[config.mk]
export PLATFORM = asap7
export DESIGN_NAME = sync_fifo_flat
export DESIGN_NICKNAME = d
export VERILOG_FILES = /design/src/rtl/sync_fifo_if.sv /design/src/rtl/sync_fifo.sv /design/src/flat_wrapper.sv
export SDC_FILE = /design/constraint.sdc
export NUM_CORES = 1
export LEC_CHECK = 0
export ABC_CLOCK_PERIOD_IN_PS = 290
export BUFFER_PORTS_ARGS = -buffer_cell BUFx3_ASAP7_75t_R
export CAP_MARGIN = 10
export CORE_ASPECT_RATIO = 0.75
export CORE_MARGIN = 1.2
export CORE_UTILIZATION = 40
export CORNER = BC
export DETAILED_ROUTE_END_ITERATION = 12
export GPL_TIMING_DRIVEN = 0
export PLACE_DENSITY = 0.58
export SYNTH_ARGS = -nofsm -noshare
export SYNTH_HDL_FRONTEND = slang
export SYNTH_SLANG_ARGS = --single-unit
[constraint.sdc]
# times in ps, capacitances in fF
create_clock -name clk -period 290 [get_ports clk]
set_input_delay 14.5 -clock clk [delete_from_list [all_inputs] [get_ports clk]]
set_output_delay 14.5 -clock clk [all_outputs]
set_load 5 [all_outputs]
[src/rtl/sync_fifo_if.sv]
// sync_fifo_if: producer/consumer handshake bundle for sync_fifo.
// The master side drives the requests and write data.
// The slave side (the FIFO) returns the read data and the status flags.
interface sync_fifo_if #(
  parameter int FIFO_WIDTH = 32
);
  logic                  rd_en;
  logic [FIFO_WIDTH-1:0] data_out;
  logic                  wr_en;
  logic [FIFO_WIDTH-1:0] data_in;
  logic                  full;
  logic                  empty;

  modport master (
    output rd_en,
    output wr_en,
    output data_in,
    input  data_out,
    input  full,
    input  empty
  );

  modport slave (
    input  rd_en,
    input  wr_en,
    input  data_in,
    output data_out,
    output full,
    output empty
  );
endinterface

[src/rtl/sync_fifo.sv]
// sync_fifo: single-clock FIFO with registered read data.
// Pointers carry one extra wrap bit, so full and empty can be told apart.
// Optional macro SYNC_FIFO_ERR_FLAGS_EN adds two sticky outputs:
//   overflow  - set when a write is dropped because the FIFO is full.
//   underflow - set when a read is requested while the FIFO is empty.
module sync_fifo #(
  parameter int FIFO_WIDTH = 32,
  parameter int FIFO_DEPTH = 8
) (
  input  logic          clk,
  input  logic          rst,
`ifdef SYNC_FIFO_ERR_FLAGS_EN
  output logic          overflow,
  output logic          underflow,
`endif
  sync_fifo_if.slave    bus
);
  localparam int AW = $clog2(FIFO_DEPTH);
  localparam int PW = AW + 1;

  logic [PW-1:0]         wr_ptr_q, wr_ptr_d;
  logic [PW-1:0]         rd_ptr_q, rd_ptr_d;
  logic [FIFO_WIDTH-1:0] data_out_q, data_out_d;
  logic [FIFO_WIDTH-1:0] mem [FIFO_DEPTH];

  logic full_w, empty_w, rd_accept, wr_accept;

  // Flags come only from the registered pointers, so no input reaches an output.
  assign empty_w = (wr_ptr_q == rd_ptr_q);
  assign full_w  = (wr_ptr_q[AW-1:0] == rd_ptr_q[AW-1:0]) &&
                   (wr_ptr_q[AW] != rd_ptr_q[AW]);

  // A read frees a slot in the same edge, so a full FIFO can still accept a write.
  assign rd_accept = bus.rd_en && !empty_w;
  assign wr_accept = bus.wr_en && (!full_w || rd_accept);

  assign bus.full     = full_w;
  assign bus.empty    = empty_w;
  assign bus.data_out = data_out_q;

  // Next-state for the pointers and the read data register.
  always_comb begin
    wr_ptr_d   = wr_ptr_q;
    rd_ptr_d   = rd_ptr_q;
    data_out_d = data_out_q;
    if (wr_accept) wr_ptr_d = wr_ptr_q + PW'(1);
    if (rd_accept) begin
      rd_ptr_d   = rd_ptr_q + PW'(1);
      data_out_d = mem[rd_ptr_q[AW-1:0]];
    end
  end

  // Control state; reset clears it at once, without waiting for a clock edge.
  always_ff @(posedge clk or posedge rst) begin
    if (rst) begin
      wr_ptr_q   <= '0;
      rd_ptr_q   <= '0;
      data_out_q <= '0;
    end else begin
      wr_ptr_q   <= wr_ptr_d;
      rd_ptr_q   <= rd_ptr_d;
      data_out_q <= data_out_d;
    end
  end

  // Storage array has no reset; the pointers alone define which entries are valid.
  always_ff @(posedge clk) begin
    if (wr_accept) mem[wr_ptr_q[AW-1:0]] <= bus.data_in;
  end

`ifdef SYNC_FIFO_ERR_FLAGS_EN
  logic overflow_q, overflow_d;
  logic underflow_q, underflow_d;

  // Sticky error flags; once set, only reset clears them.
  always_comb begin
    overflow_d  = overflow_q  | (bus.wr_en && full_w && !rd_accept);
    underflow_d = underflow_q | (bus.rd_en && empty_w);
  end

  // Error flag registers.
  always_ff @(posedge clk or posedge rst) begin
    if (rst) begin
      overflow_q  <= 1'b0;
      underflow_q <= 1'b0;
    end else begin
      overflow_q  <= overflow_d;
      underflow_q <= underflow_d;
    end
  end

  assign overflow  = overflow_q;
  assign underflow = underflow_q;
`endif
endmodule

[src/flat_wrapper.sv]
// flat-port wrapper written by rule: the top's interface ports become plain ports
module sync_fifo_flat 
#(
  parameter int FIFO_WIDTH = 32,
  parameter int FIFO_DEPTH = 8
)
  (clk, rst, bus_rd_en, bus_wr_en, bus_data_in, bus_data_out, bus_full, bus_empty);
  sync_fifo_if #(.FIFO_WIDTH(FIFO_WIDTH)) bus_i ();
  input  logic clk;
  input  logic rst;
  input wire logic [$bits(bus_i.rd_en)-1:0] bus_rd_en;
  input wire logic [$bits(bus_i.wr_en)-1:0] bus_wr_en;
  input wire logic [$bits(bus_i.data_in)-1:0] bus_data_in;
  output wire logic [$bits(bus_i.data_out)-1:0] bus_data_out;
  output wire logic [$bits(bus_i.full)-1:0] bus_full;
  output wire logic [$bits(bus_i.empty)-1:0] bus_empty;
  assign bus_i.rd_en = bus_rd_en;
  assign bus_i.wr_en = bus_wr_en;
  assign bus_i.data_in = bus_data_in;
  assign bus_data_out = bus_i.data_out;
  assign bus_full = bus_i.full;
  assign bus_empty = bus_i.empty;
  sync_fifo #(.FIFO_WIDTH(FIFO_WIDTH), .FIFO_DEPTH(FIFO_DEPTH)) u_core (.clk(clk), .rst(rst), .bus(bus_i));
endmodule
==> results of run 1 <==
## through the flow
step	std cells	hold slack, ps	cell area, sq um
finish	2040	3.465	239.0
global route	2040	1.372	239.0
CTS	2036	1.375	238.7
detailed placement	1869	33.43	221.9
global placement	1867	33.29	221.5
floorplan	1618	16.62	210.2
## cell type report
type | count | area, sq um
buffer | 142 | 12.58
tie | 40 | 1.750
clock buffer | 27 | 6.357
multi-input combinational | 943 | 97.45
inverter | 196 | 8.573
sequential | 296 | 89.81
tap | 181 | 5.278
fill | 2603 | 272.2
timing repair buffer | 213 | 16.85
clock inverter | 2 | 0.3645
## placed cells by master, fill, tap and decap left out, types with 40 or more instances in the layout
master                   count
AND3x1_ASAP7_75t_R          70
BUFx3_ASAP7_75t_R          104
BUFx2_ASAP7_75t_R          232
AOI21x1_ASAP7_75t_R        101
NAND2x1_ASAP7_75t_R        224
AND4x1_ASAP7_75t_R          98
DFFASRHQNx1_ASAP7_75t_R     40
AO21x1_ASAP7_75t_R         191
TIEHIx1_ASAP7_75t_R         40
AO21x2_ASAP7_75t_R          93
INVx1_ASAP7_75t_R          197
DFFHQNx1_ASAP7_75t_R       256
## kinds of logic after synthesis
group / Yosys count / share of synthesized area
flops: 296 / 0.4307
simple gates: 418 / 0.1865
other cells: 1 / 0.0002097
compound gates: 513 / 0.2716
buf+inv: 339 / 0.1018
xor+xnor: 12 / 0.009229
## tightest hold or removal path: stages
cell,delay [ps]
BUFx2_ASAP7_75t_R,11
BUFx2_ASAP7_75t_R,13
BUFx3_ASAP7_75t_R,12
BUFx2_ASAP7_75t_R,18
AO21x1_ASAP7_75t_R,17
## routing by layer
layer  track usage  wire length [um]  vias up
M7               0                 0        -
M2          0.2939              2629     9078
M4         0.02510               639      108
M6               0                 0        0
M1               -                 -     5882
M3          0.2181              2797     1136
M5         0.01378               109        2
## timing repair
item                                    CTS  global route
endpoints found under the setup margin    0             1
hold endpoints to repair                277             0
hold buffers                            138             0
setup buffers                             0             5
## power by group through the flow
stage               sequential, mW  combinational (mW)  clock [mW]
global route                  3.49                4.83        1.21
global placement              3.51                4.43           0
CTS                           3.46                4.61        1.17
finish                        3.45                4.66        1.17
detailed placement            3.51                4.46           0
floorplan                     3.47                3.67           0
## state kept, by name (all words and copies together), names as in the netlist
| signal | count |
|---|---|
| u_core.bus.data_out | 32 |
| u_core.mem | 256 |
| u_core.wr_ptr_q | 4 |
| u_core.rd_ptr_q | 4 |
## how the worst max path moves through the flow
stage	to	slack (ps)
4_1_cts	bus_empty	2
3_3_place_gp	u_core.bus.data_out[28]$_DFFE_PP0P_	45
3_5_place_dp	u_core.bus.data_out[28]$_DFFE_PP0P_	42
5_1_grt	u_core.bus.data_out[30]$_DFFE_PP0P_	8
2_1_floorplan	u_core.mem[4][21]$_DFFE_PP_	79
6_report	u_core.bus.data_out[3]$_DFFE_PP0P_	14
==> impl_metrics.sql, run 1 <==
INSERT INTO impl_metrics (metric_group, metric, value, unit) VALUES
('finish', 'area.growth.synth_to_final', '14.62', '%'),
('timing', 'setup_ws', '13.72', 'ps'),
('clock_network', 'ctsRootBufferMaster', 'BUFx8_ASAP7_75t_R', ''),
('die', 'io_pins', '70', ''),
('finish', 'finish.utilization', '0.4675', ''),
('hold_path', 'critical_hold_path_startpoint', 'bus_data_in[28]', ''),
('worst_setup_path', 'critical_path.n_buffers_inverters', '2', ''),
('clock_network', 'clock_path_buffers', '3', ''),
('routing', 'vias', '16206', ''),
('worst_setup_path', 'worst_r2r_startpoint', 'u_core.rd_ptr_q[1]$_DFFE_PP0P_', ''),
('die', 'die_width', '28.77', 'um'),
('finish', 'nNetsFinal', '1885', ''),
('power_and_ir_drop', 'p_clk_frac', '0.126', ''),
('clock_network', 'count_of_clock_tree_sinks', '296', ''),
('die', 'design.core.area', '511.2', 'sq um'),
('routing', 'vias_per_cell', '7.944', ''),
('routing', 'post_detailed_route_wirelength_per_cell', '3.027', 'um'),
('global_routing', 'grt.overflow.total', '0', ''),
('power_and_ir_drop', 'power.sequential.fraction', '0.372', ''),
('yosys', 'synth_cells', '1579', ''),
('placement', 'globalplace.congestion', '0.5776', ''),
('hold_path', 'min_delay_path_depth', '5', ''),
('yosys', 'synth_seq_area_share', '0.4307', ''),
('timing', 'worst_slew_margin_rel', '0.6073', ''),
('power_and_ir_drop', 'internal_power', '5.754', 'mW'),
('clock_network', 'cts_made_buffers', '17', ''),
('routing', 'detail_route.wirelength', '6176', 'um'),
('worst_setup_path', 'path_cells', 'XOR2x2 -> OR4x1 -> BUFx2 -> NAND2x2 -> BUFx3 -> OA31x2', ''),
('placement', 'portBuffers', '68', ''),
('timing', 'finish_stage_setup_viols', '0', ''),
('yosys', 'post_synth_instance_area', '208.5', 'sq um'),
('power_and_ir_drop', 'report.power.total', '9.279', 'mW'),
('power_and_ir_drop', 'worst_ir_drop_vdd', '9638', 'uV'),
('placement', 'dp_worst_slack', '42.37', 'ps'),
('yosys', 'netlist_top_cells_area', 'DFFHQNx1_ASAP7_75t_R, NAND2x1_ASAP7_75t_R, AO21x1_ASAP7_75t_R', ''),
('die', 'row_count', '72', ''),
('yosys', 'synth_async_sr_flop_share', '0.1351', ''),
('hold_path', 'hold_end', 'u_core.mem[3][28]$_DFFE_PP_', ''),
('timing', 'finalSetupTns', '0', 'ps'),
('clock_network', 'cts-htree-levels', '1', ''),
('global_routing', 'first_global_vias', '13970', ''),
('worst_setup_path', 'max_stage_delay', '57', 'ps'),
('placement', 'dpl.hpwl', '4226', 'um'),
('hold_path', 'type_of_the_most_critical_hold_path', 'input pin to flip-flop', ''),
('worst_setup_path', 'regToRegSetupSlack', '14', 'ps'),
('yosys', 'yosys_register_bits', '296', ''),
('power_and_ir_drop', 'share_comb_of_total_power', '0.502', ''),
('routing', 'detailedRoute.firstPassIterationCount', '4', ''),
('worst_setup_path', 'worstSetupStartpointType', 'flip-flop', ''),
('finish', 'n_antenna_cell', '0', ''),
('finish', 'drive_above_1_share', '0.3238', ''),
('routing', 'drtAntennaViolNets', '0', ''),
('flow_run', 'drv_cap', '0', ''),
('global_routing', 'grt_start_max_net_pins', '24', ''),
('yosys', 'synth_top_flop_cell', 'DFFHQNx1_ASAP7_75t_R', ''),
('outcome', 'status', 'finished, final reports clean', ''),
('yosys', 'synth_top_area_share', '0.3580', ''),
('yosys', 'syn_area_per_cell', '0.1321', 'sq um'),
('timing', 'max_freq', '3.619', 'GHz'),
('timing', 'finalCritPeriodShare', '0.9527', ''),
('clock_network', 'clock_pin_slew_of_the_registers_on_the_worst_case_setup_and_hold_paths', '19', 'ps'),
('timing', 'finClkSkew', '7.792', 'ps'),
('timing', 'timing.final.hold_violations', '0', ''),
('power_and_ir_drop', 'leakagePower', '139.8', 'nW'),
('timing', 'rsz0062_at_grt', 'false', ''),
('clock_network', 'worst_skew_late_latency', '68', 'ps'),
('worst_setup_path', 'slowest_stage', 'DFFASRHQNx1_ASAP7_75t_R', ''),
('die', 'die_h', '22.17', 'um'),
('global_routing', 'gr-usage-all-layers', '0.1133', ''),
('worst_setup_path', 'count_of_cell_instances_traversed_by_the_critical_path', '6', ''),
('yosys', 'synthMostInstantiatedCell', 'DFFHQNx1_ASAP7_75t_R', '');
No activity file was read; power rests on OpenSTA's default activity.
==> run 2: changes to the inputs <==
--- a/config.mk
+++ b/config.mk
@@ -15,6 +15,7 @@
 export DETAILED_ROUTE_END_ITERATION = 12
 export GPL_TIMING_DRIVEN = 0
 export PLACE_DENSITY = 0.58
+export REMOVE_ABC_BUFFERS = 1
 export SYNTH_ARGS = -nofsm -noshare
 export SYNTH_HDL_FRONTEND = slang
 export SYNTH_SLANG_ARGS = --single-unit
==> impl_metrics.sql, run 2 (synthesis results as in run 1) <==
INSERT INTO impl_metrics (metric_group, metric, value, unit) VALUES
('finish', 'final_common_cell', 'DFFHQNx1_ASAP7_75t_R', ''),
('flow_run', 'drv_cap', '0', ''),
('power_and_ir_drop', 'leakagePower', '145.6', 'nW'),
('power_and_ir_drop', 'report.power.total', '9.253', 'mW'),
('die', 'design.core.area', '511.2', 'sq um'),
('global_routing', 'first_global_vias', '13560', ''),
('die', 'row_count', '72', ''),
('power_and_ir_drop', 'share_comb_of_total_power', '0.506', ''),
('worst_setup_path', 'critical_path_peak_fanout', '37', ''),
('routing', 'vias_per_cell', '7.891', ''),
('timing', 'finalMaxSlewViolations', '0', ''),
('routing', 'detail_route.wirelength', '5513', 'um'),
('clock_network', 'ctsRootBufferMaster', 'BUFx8_ASAP7_75t_R', ''),
('outcome', 'status', 'finished, final reports clean', ''),
('worst_setup_path', 'critPathRequiredTime', '348', 'ps'),
('finish', 'nNetsFinal', '1815', ''),
('die', 'die_width', '28.77', 'um'),
('die', 'floorplan.initialDensity', '0.4079', ''),
('routing', 'detailedRoute.firstPassIterationCount', '4', ''),
('power_and_ir_drop', 'p_clk_frac', '0.120', ''),
('worst_setup_path', 'path_cells', 'XOR2x2 -> OR5x2 -> BUFx16f -> BUFx16f -> BUFx16f -> AOI21x1 -> AO21x1 -> BUFx2', ''),
('clock_network', 'worst_skew_late_latency', '67', 'ps'),
('placement', 'globalplace.congestion', '0.5287', ''),
('timing', 'rsz0062_at_grt', 'false', ''),
('worst_setup_path', 'worstSetupStartpointType', 'flip-flop', ''),
('placement', 'dpl.hpwl', '2810', 'um'),
('power_and_ir_drop', 'power.sequential.fraction', '0.374', ''),
('global_routing', 'm3_usage', '0.1953', ''),
('timing', 'worst_slew_margin_rel', '0.2893', ''),
('worst_setup_path', 'worst-endpoint-arrival', '347', 'ps'),
('global_routing', 'grt.overflow.total', '0', ''),
('clock_network', 'clock_pin_slew_of_the_registers_on_the_worst_case_setup_and_hold_paths', '19', 'ps'),
('worst_setup_path', 'slowest_stage', 'DFFASRHQNx1_ASAP7_75t_R', ''),
('power_and_ir_drop', 'cellPowerDensity', '38560', 'nW/um^2'),
('die', 'die_h', '22.17', 'um'),
('clock_network', 'count_of_clock_tree_sinks', '296', ''),
('global_routing', 'gr-usage-all-layers', '0.1003', ''),
('clock_network', 'cts_tree', 'built', ''),
('finish', 'n_antenna_cell', '0', ''),
('timing', 'max_freq', '3.458', 'GHz'),
('global_routing', 'grt_start_max_net_pins', '41', ''),
('routing', 'initialDrtViolationCount', '387', ''),
('timing', 'timing.final.hold_violations', '0', ''),
('routing', 'vias', '15545', ''),
('worst_setup_path', 'worst-setup-path-type', 'flip-flop to flip-flop', ''),
('timing', 'finalSetupTns', '0', 'ps'),
('worst_setup_path', 'critical_path.n_buffers_inverters', '4', ''),
('global_routing', 'grtUsagem2', '0.2641', ''),
('worst_setup_path', 'timing.critical_path.max_delay_family', 'buffers and inverters', ''),
('power_and_ir_drop', 'sw_frac_of_total', '0.3719', ''),
('global_routing', 'grt-busiest-layer', 'M2', ''),
('timing', 'finish_stage_setup_viols', '0', ''),
('worst_setup_path', 'timing.critical_path.mode_cell', 'BUFx16f_ASAP7_75t_R', ''),
('finish', 'largest_register_ff_count', '256', ''),
('global_routing', 'grt_pass1_wl', '8015', 'um'),
('timing', 'finalCritPeriodShare', '0.9971', ''),
('finish', 'area.growth.synth_to_final', '15.08', '%'),
('worst_setup_path', 'critPathCaptureType', 'flip-flop', ''),
('finish', 'drive_above_1_share', '0.2985', ''),
('power_and_ir_drop', 'internal_power', '5.812', 'mW'),
('placement', 'portBuffers', '69', ''),
('finish', 'layout.cells.most_common_list', 'DFFHQNx1_ASAP7_75t_R, NAND2x1_ASAP7_75t_R, INVx1_ASAP7_75t_R', ''),
('global_routing', 'grt.m4_usage', '0.01462', ''),
('timing', 'finClkSkew', '6.404', 'ps'),
('placement', 'post-place-cells', '1756', ''),
('clock_network', 'cts-htree-levels', '1', ''),
('finish', 'layout.cells.non_filler', '1970', ''),
('routing', 'drtAntennaViolNets', '0', ''),
('routing', 'drc', '0', ''),
('routing', 'post_detailed_route_wirelength_per_cell', '2.798', 'um'),
('clock_network', 'clock_path_buffers', '3', ''),
('worst_setup_path', 'max_stage_delay', '60', 'ps'),
('power_and_ir_drop', 'worst_ir_drop_vdd', '15050', 'uV'),
('hold_path', 'type_of_the_most_critical_hold_path', 'input pin to flip-flop', ''),
('timing', 'post-route-min-period', '289.2', 'ps'),
('clock_network', 'cts_made_buffers', '16', ''),
('die', 'dieArea', '637.8', 'sq um'),
('die', 'io_pins', '70', ''),
('power_and_ir_drop', 'power_dissipated_by_switching_net_loads', '3.441', 'mW'),
('timing', 'tightestPinTransition', '227.4', 'ps');
run 2: worst min-delay path, cell delays in order:
cell and delay (ps):
BUFx2_ASAP7_75t_R 10, BUFx2_ASAP7_75t_R 12, BUFx3_ASAP7_75t_R 11, BUFx2_ASAP7_75t_R 18
AO21x1_ASAP7_75t_R 17
run 2: per-stage QoR:
stage,utilization,area [sq um],hold slack (ps),worst slack [ps]
after floorplan,-,197.6,16.62,-1195
after global routing,0.4694,240.0,1.029,1.370
after detailed placement,0.4241,216.8,32.56,-261.2
after CTS,0.4658,238.1,0.5048,0.8065
after global placement,0.4086,208.9,32.30,-1645
final,0.4694,240.0,2.011,0.8443
run 2: metal layers:
layer	routed length [um]	vias to the layer above
M7	0	-
M6	0	0
M5	106	0
M4	492	86
M3	2536	919
M2	2377	8783
M1	-	5757
run 2: power groups by stage:
stage               logic [mW]  registers, mW  clock network, mW
floorplan                 3.22           3.55                  0
global placement          3.70           3.58                  0
detailed placement        4.31           3.53                  0
CTS                       4.59           3.47               1.11
global route              4.86           3.50               1.15
finish                    4.68           3.46               1.11
run 2: worst paths after layout:
check / startpoint / to / slack [ps] / cells past startpoint
worst max-delay path: u_core.rd_ptr_q[2]$_DFFE_PP0P_ / u_core.mem[1][5]$_DFFE_PP_ / 0.8 / 8
worst min-delay path: bus_data_in[6] / u_core.mem[1][6]$_DFFE_PP_ / 2 / 5
worst max register to register: u_core.rd_ptr_q[2]$_DFFE_PP0P_ / u_core.mem[1][5]$_DFFE_PP_ / 0.8 / 8
worst min register to register: u_core.mem[4][26]$_DFFE_PP_ / u_core.mem[4][26]$_DFFE_PP_ / 37 / 1
max in group asynchronous: rst / u_core.bus.data_out[20]$_DFFE_PP0P_ / 210 / 9
min in group asynchronous: rst / u_core.bus.data_out[19]$_DFFE_PP0P_ / 8 / 7
run 2: cell type report:
class,instances,area (sq um)
tie cells,40,1.750
fillers,2603,271.2
flip-flops and latches,296,89.81
inverters,196,8.602
multi-input cells,952,99.39
repair buffers,277,29.06
well taps,181,5.278
clock buffers,26,5.919
clock inverters,2,0.1750
run 2: repair_timing:
item                       in CTS  in global routing
hold buffers                  119                  1
hold endpoints to repair      274                  1
setup buffers                  41                 11
resized for setup              18                  2
pin swaps                      13                  4
setup endpoints to repair     298                232
gates cloned                   12                  3
==> run 3: changes to the inputs <==
--- a/config.mk
+++ b/config.mk
@@ -6,14 +6,13 @@
 export NUM_CORES = 1
 export LEC_CHECK = 0
 export ABC_CLOCK_PERIOD_IN_PS = 290
-export BUFFER_PORTS_ARGS = -buffer_cell BUFx3_ASAP7_75t_R
+export BUFFER_PORTS_ARGS = -buffer_cell BUFx2_ASAP7_75t_R
 export CAP_MARGIN = 10
 export CORE_ASPECT_RATIO = 0.75
 export CORE_MARGIN = 1.2
 export CORE_UTILIZATION = 40
 export CORNER = BC
 export DETAILED_ROUTE_END_ITERATION = 12
-export GPL_TIMING_DRIVEN = 0
 export PLACE_DENSITY = 0.58
 export REMOVE_ABC_BUFFERS = 1
 export SYNTH_ARGS = -nofsm -noshare
==> impl_metrics.sql, run 3 (synthesis results as in run 1) <==
INSERT INTO impl_metrics (metric_group, metric, value, unit) VALUES
('timing', 'finalCritPeriodShare', '1.027', ''),
('power_and_ir_drop', 'p_clk_frac', '0.129', ''),
('die', 'dieArea', '637.8', 'sq um'),
('placement', 'dpl.hpwl', '2978', 'um'),
('finish', 'drive_above_1_share', '0.2867', ''),
('clock_network', 'clock_pin_slew_of_the_registers_on_the_worst_case_setup_and_hold_paths', '15', 'ps'),
('timing', 'post-route-min-period', '297.8', 'ps'),
('clock_network', 'cts_made_buffers', '17', ''),
('power_and_ir_drop', 'sw_frac_of_total', '0.3768', ''),
('worst_setup_path', 'worst-setup-path-type', 'flip-flop to flip-flop', ''),
('worst_setup_path', 'r2r-end', 'u_core.bus.data_out[20]$_DFFE_PP0P_', ''),
('clock_network', 'cts_tree', 'built', ''),
('finish', 'largest_register_ff_count', '256', ''),
('power_and_ir_drop', 'power.sequential.fraction', '0.386', ''),
('power_and_ir_drop', 'share_comb_of_total_power', '0.485', ''),
('timing', 'tightestPinTransition', '161.0', 'ps'),
('routing', 'routed-wl-m3', '2479', 'um'),
('hold_path', 'type_of_the_most_critical_hold_path', 'input pin to flip-flop', ''),
('worst_setup_path', 'worst_r2r_startpoint', 'u_core.rd_ptr_q[0]$_DFFE_PP0P_', ''),
('timing', 'finalMaxSlewViolations', '0', ''),
('finish', 'layout.cells.most_common_list', 'DFFHQNx1_ASAP7_75t_R, NAND2x1_ASAP7_75t_R, BUFx2_ASAP7_75t_R', ''),
('outcome', 'failed_checks', 'negative hold slack, negative setup slack', ''),
('worst_setup_path', 'cp-endpoint', 'u_core.bus.data_out[20]$_DFFE_PP0P_', ''),
('finish', 'final_common_cell', 'DFFHQNx1_ASAP7_75t_R', ''),
('global_routing', 'grt_start_max_net_pins', '65', ''),
('routing', 'drc', '0', ''),
('worst_setup_path', 'timing.critical_path.from', 'u_core.rd_ptr_q[0]$_DFFE_PP0P_', ''),
('global_routing', 'grt.overflow.total', '0', ''),
('routing', 'detail_route.wirelength', '5389', 'um'),
('worst_setup_path', 'regToRegSetupSlack', '-8', 'ps'),
('placement', 'globalplace.congestion', '0.5479', ''),
('worst_setup_path', 'worst-endpoint-arrival', '348', 'ps'),
('die', 'design.core.area', '511.2', 'sq um'),
('flow_run', 'drv_cap', '0', ''),
('die', 'die_h', '22.17', 'um'),
('finish', 'n_antenna_cell', '0', ''),
('die', 'row_count', '72', ''),
('timing', 'max_freq', '3.357', 'GHz'),
('timing', 'finClkSkew', '7.298', 'ps'),
('power_and_ir_drop', 'power_dissipated_by_switching_net_loads', '3.376', 'mW'),
('finish', 'finish.utilization', '0.4502', ''),
('global_routing', 'first_global_vias', '13685', ''),
('power_and_ir_drop', 'leakagePower', '130.1', 'nW'),
('routing', 'vias', '15413', ''),
('finish', 'area.growth.synth_to_final', '10.37', '%'),
('timing', 'worst_slew_margin_rel', '0.4968', ''),
('global_routing', 'gr-usage-all-layers', '0.09943', ''),
('power_and_ir_drop', 'cellPowerDensity', '38930', 'nW/um^2'),
('timing', 'hold_slack', '-0.9888', 'ps'),
('worst_setup_path', 'reg2regPathDepth', '6', ''),
('clock_network', 'cts-htree-levels', '1', ''),
('timing', 'timing.final.hold_violations', '1', ''),
('routing', 'post_detailed_route_wirelength_per_cell', '2.779', 'um'),
('power_and_ir_drop', 'worst_ir_drop_vdd', '10160', 'uV'),
('worst_setup_path', 'worstSetupStartpointType', 'flip-flop', ''),
('placement', 'portBuffers', '69', ''),
('die', 'io_pins', '70', ''),
('routing', 'vias_per_cell', '7.949', ''),
('clock_network', 'clock_path_buffers', '3', ''),
('global_routing', 'grt_pass1_wl', '7990', 'um'),
('clock_network', 'cts_setup_buffers', '0', ''),
('routing', 'drtAntennaViolNets', '0', ''),
('die', 'die_width', '28.77', 'um'),
('clock_network', 'count_of_clock_tree_sinks', '296', ''),
('worst_setup_path', 'critPathCaptureType', 'flip-flop', ''),
('worst_setup_path', 'critPathRequiredTime', '340', 'ps'),
('routing', 'detailedRoute.firstPassIterationCount', '4', ''),
('routing', 'routed-wl-m4', '515', 'um'),
('power_and_ir_drop', 'internal_power', '5.584', 'mW'),
('clock_network', 'ctsRootBufferMaster', 'BUFx8_ASAP7_75t_R', ''),
('finish', 'nNetsFinal', '1784', ''),
('routing', 'wl_m2', '2299', 'um'),
('worst_setup_path', 'critical_path_peak_fanout', '47', ''),
('routing', 'initialDrtViolationCount', '314', ''),
('outcome', 'status', 'finished with violations', ''),
('timing', 'finish_stage_setup_viols', '11', ''),
('clock_network', 'worst_skew_late_latency', '67', 'ps'),
('timing', 'rsz0062_at_grt', 'false', ''),
('timing', 'setup_ws', '-7.846', 'ps'),
('die', 'floorplan.initialDensity', '0.4079', '');
==> run 3: cell types whose count changed in the layout (fill, tap and decap cells not counted), moves of 5 or more <==
cell	change
BUFx2_ASAP7_75t_R	+83
BUFx3_ASAP7_75t_R	-74
BUFx16f_ASAP7_75t_R	-12
BUFx12_ASAP7_75t_R	-9
BUFx10_ASAP7_75t_R	-5
==> run 3: critical path, stage by stage (launching register included) <==
cell	delay (ps)
DFFASRHQNx1_ASAP7_75t_R	47
BUFx6f_ASAP7_75t_R	24
INVx5_ASAP7_75t_R	46
BUFx6f_ASAP7_75t_R	36
NAND2x1_ASAP7_75t_R	16
AO33x2_ASAP7_75t_R	24
OA31x2_ASAP7_75t_R	19
==> run 3: metrics by stage <==
stage	power, mW	cell area, sq um	TNS [ps]	worst slack (ps)	std cells
2_1_floorplan	6.767	197.6	-334432	-1195	1475
3_3_place_gp	7.659	213.6	0	15.90	1774
3_5_place_dp	7.681	213.6	0	10.68	1774
4_1_cts	8.940	230.1	0	5.609	1939
5_1_grt	9.228	230.2	0	2.643	1939
6_report	8.960	230.2	-44.22	-7.846	1939
==> run 3: cell type report <==
class / instances / area, sq um
Inverter: 196 / 8.631
Timing Repair Buffer: 254 / 20.60
Clock buffer: 24 / 5.876
Tie cell: 40 / 1.750
Sequential cell: 296 / 89.81
Tap cell: 181 / 5.278
Multi-Input combinational cell: 943 / 97.47
Fill cell: 2575 / 281.1
Clock inverter: 5 / 0.7436
==> run 3: per-layer routing <==
layer / GRT usage / vias up / share of wire
M7: 0 / - / 0
M6: 0 / 0 / 0
M5: 0.01118 / 0 / 0.018
M4: 0.01785 / 91 / 0.096
M3: 0.1944 / 962 / 0.46
M2: 0.2588 / 8680 / 0.43
M1: - / 5680 / -
==> run 3: what timing repair did <==
action,in CTS,in global routing
resized for setup,0,4
hold buffers,136,0
setup endpoints to repair,0,17
endpoints found under the hold margin,299,0
==> run 3: worst min path at each step <==
stage / from / end / slack, ps / depth (start not counted)
after floorplan: bus_wr_en / u_core.wr_ptr_q[0]$_DFFE_PP0P_ / 17 / 2
after global placement: rst / u_core.bus.data_out[17]$_DFFE_PP0P_ / 36 / 3
after detailed placement: rst / u_core.bus.data_out[17]$_DFFE_PP0P_ / 35 / 3
after CTS: bus_rd_en / u_core.bus.data_out[2]$_DFFE_PP0P_ / 0.1 / 3
after global routing: bus_rd_en / u_core.bus.data_out[13]$_DFFE_PP0P_ / 0.5 / 3
final: bus_rd_en / u_core.bus.data_out[13]$_DFFE_PP0P_ / -1 / 3
==> run 3: power by group through the flow <==
stage               sequential [mW]  clock [mW]  combinational (mW)
floorplan                      3.55           0                3.22
global route                   3.50        1.20                4.53
detailed placement             3.51           0                4.17
CTS                            3.46        1.16                4.32
global placement               3.51           0                4.15
finish                         3.46        1.15                4.35
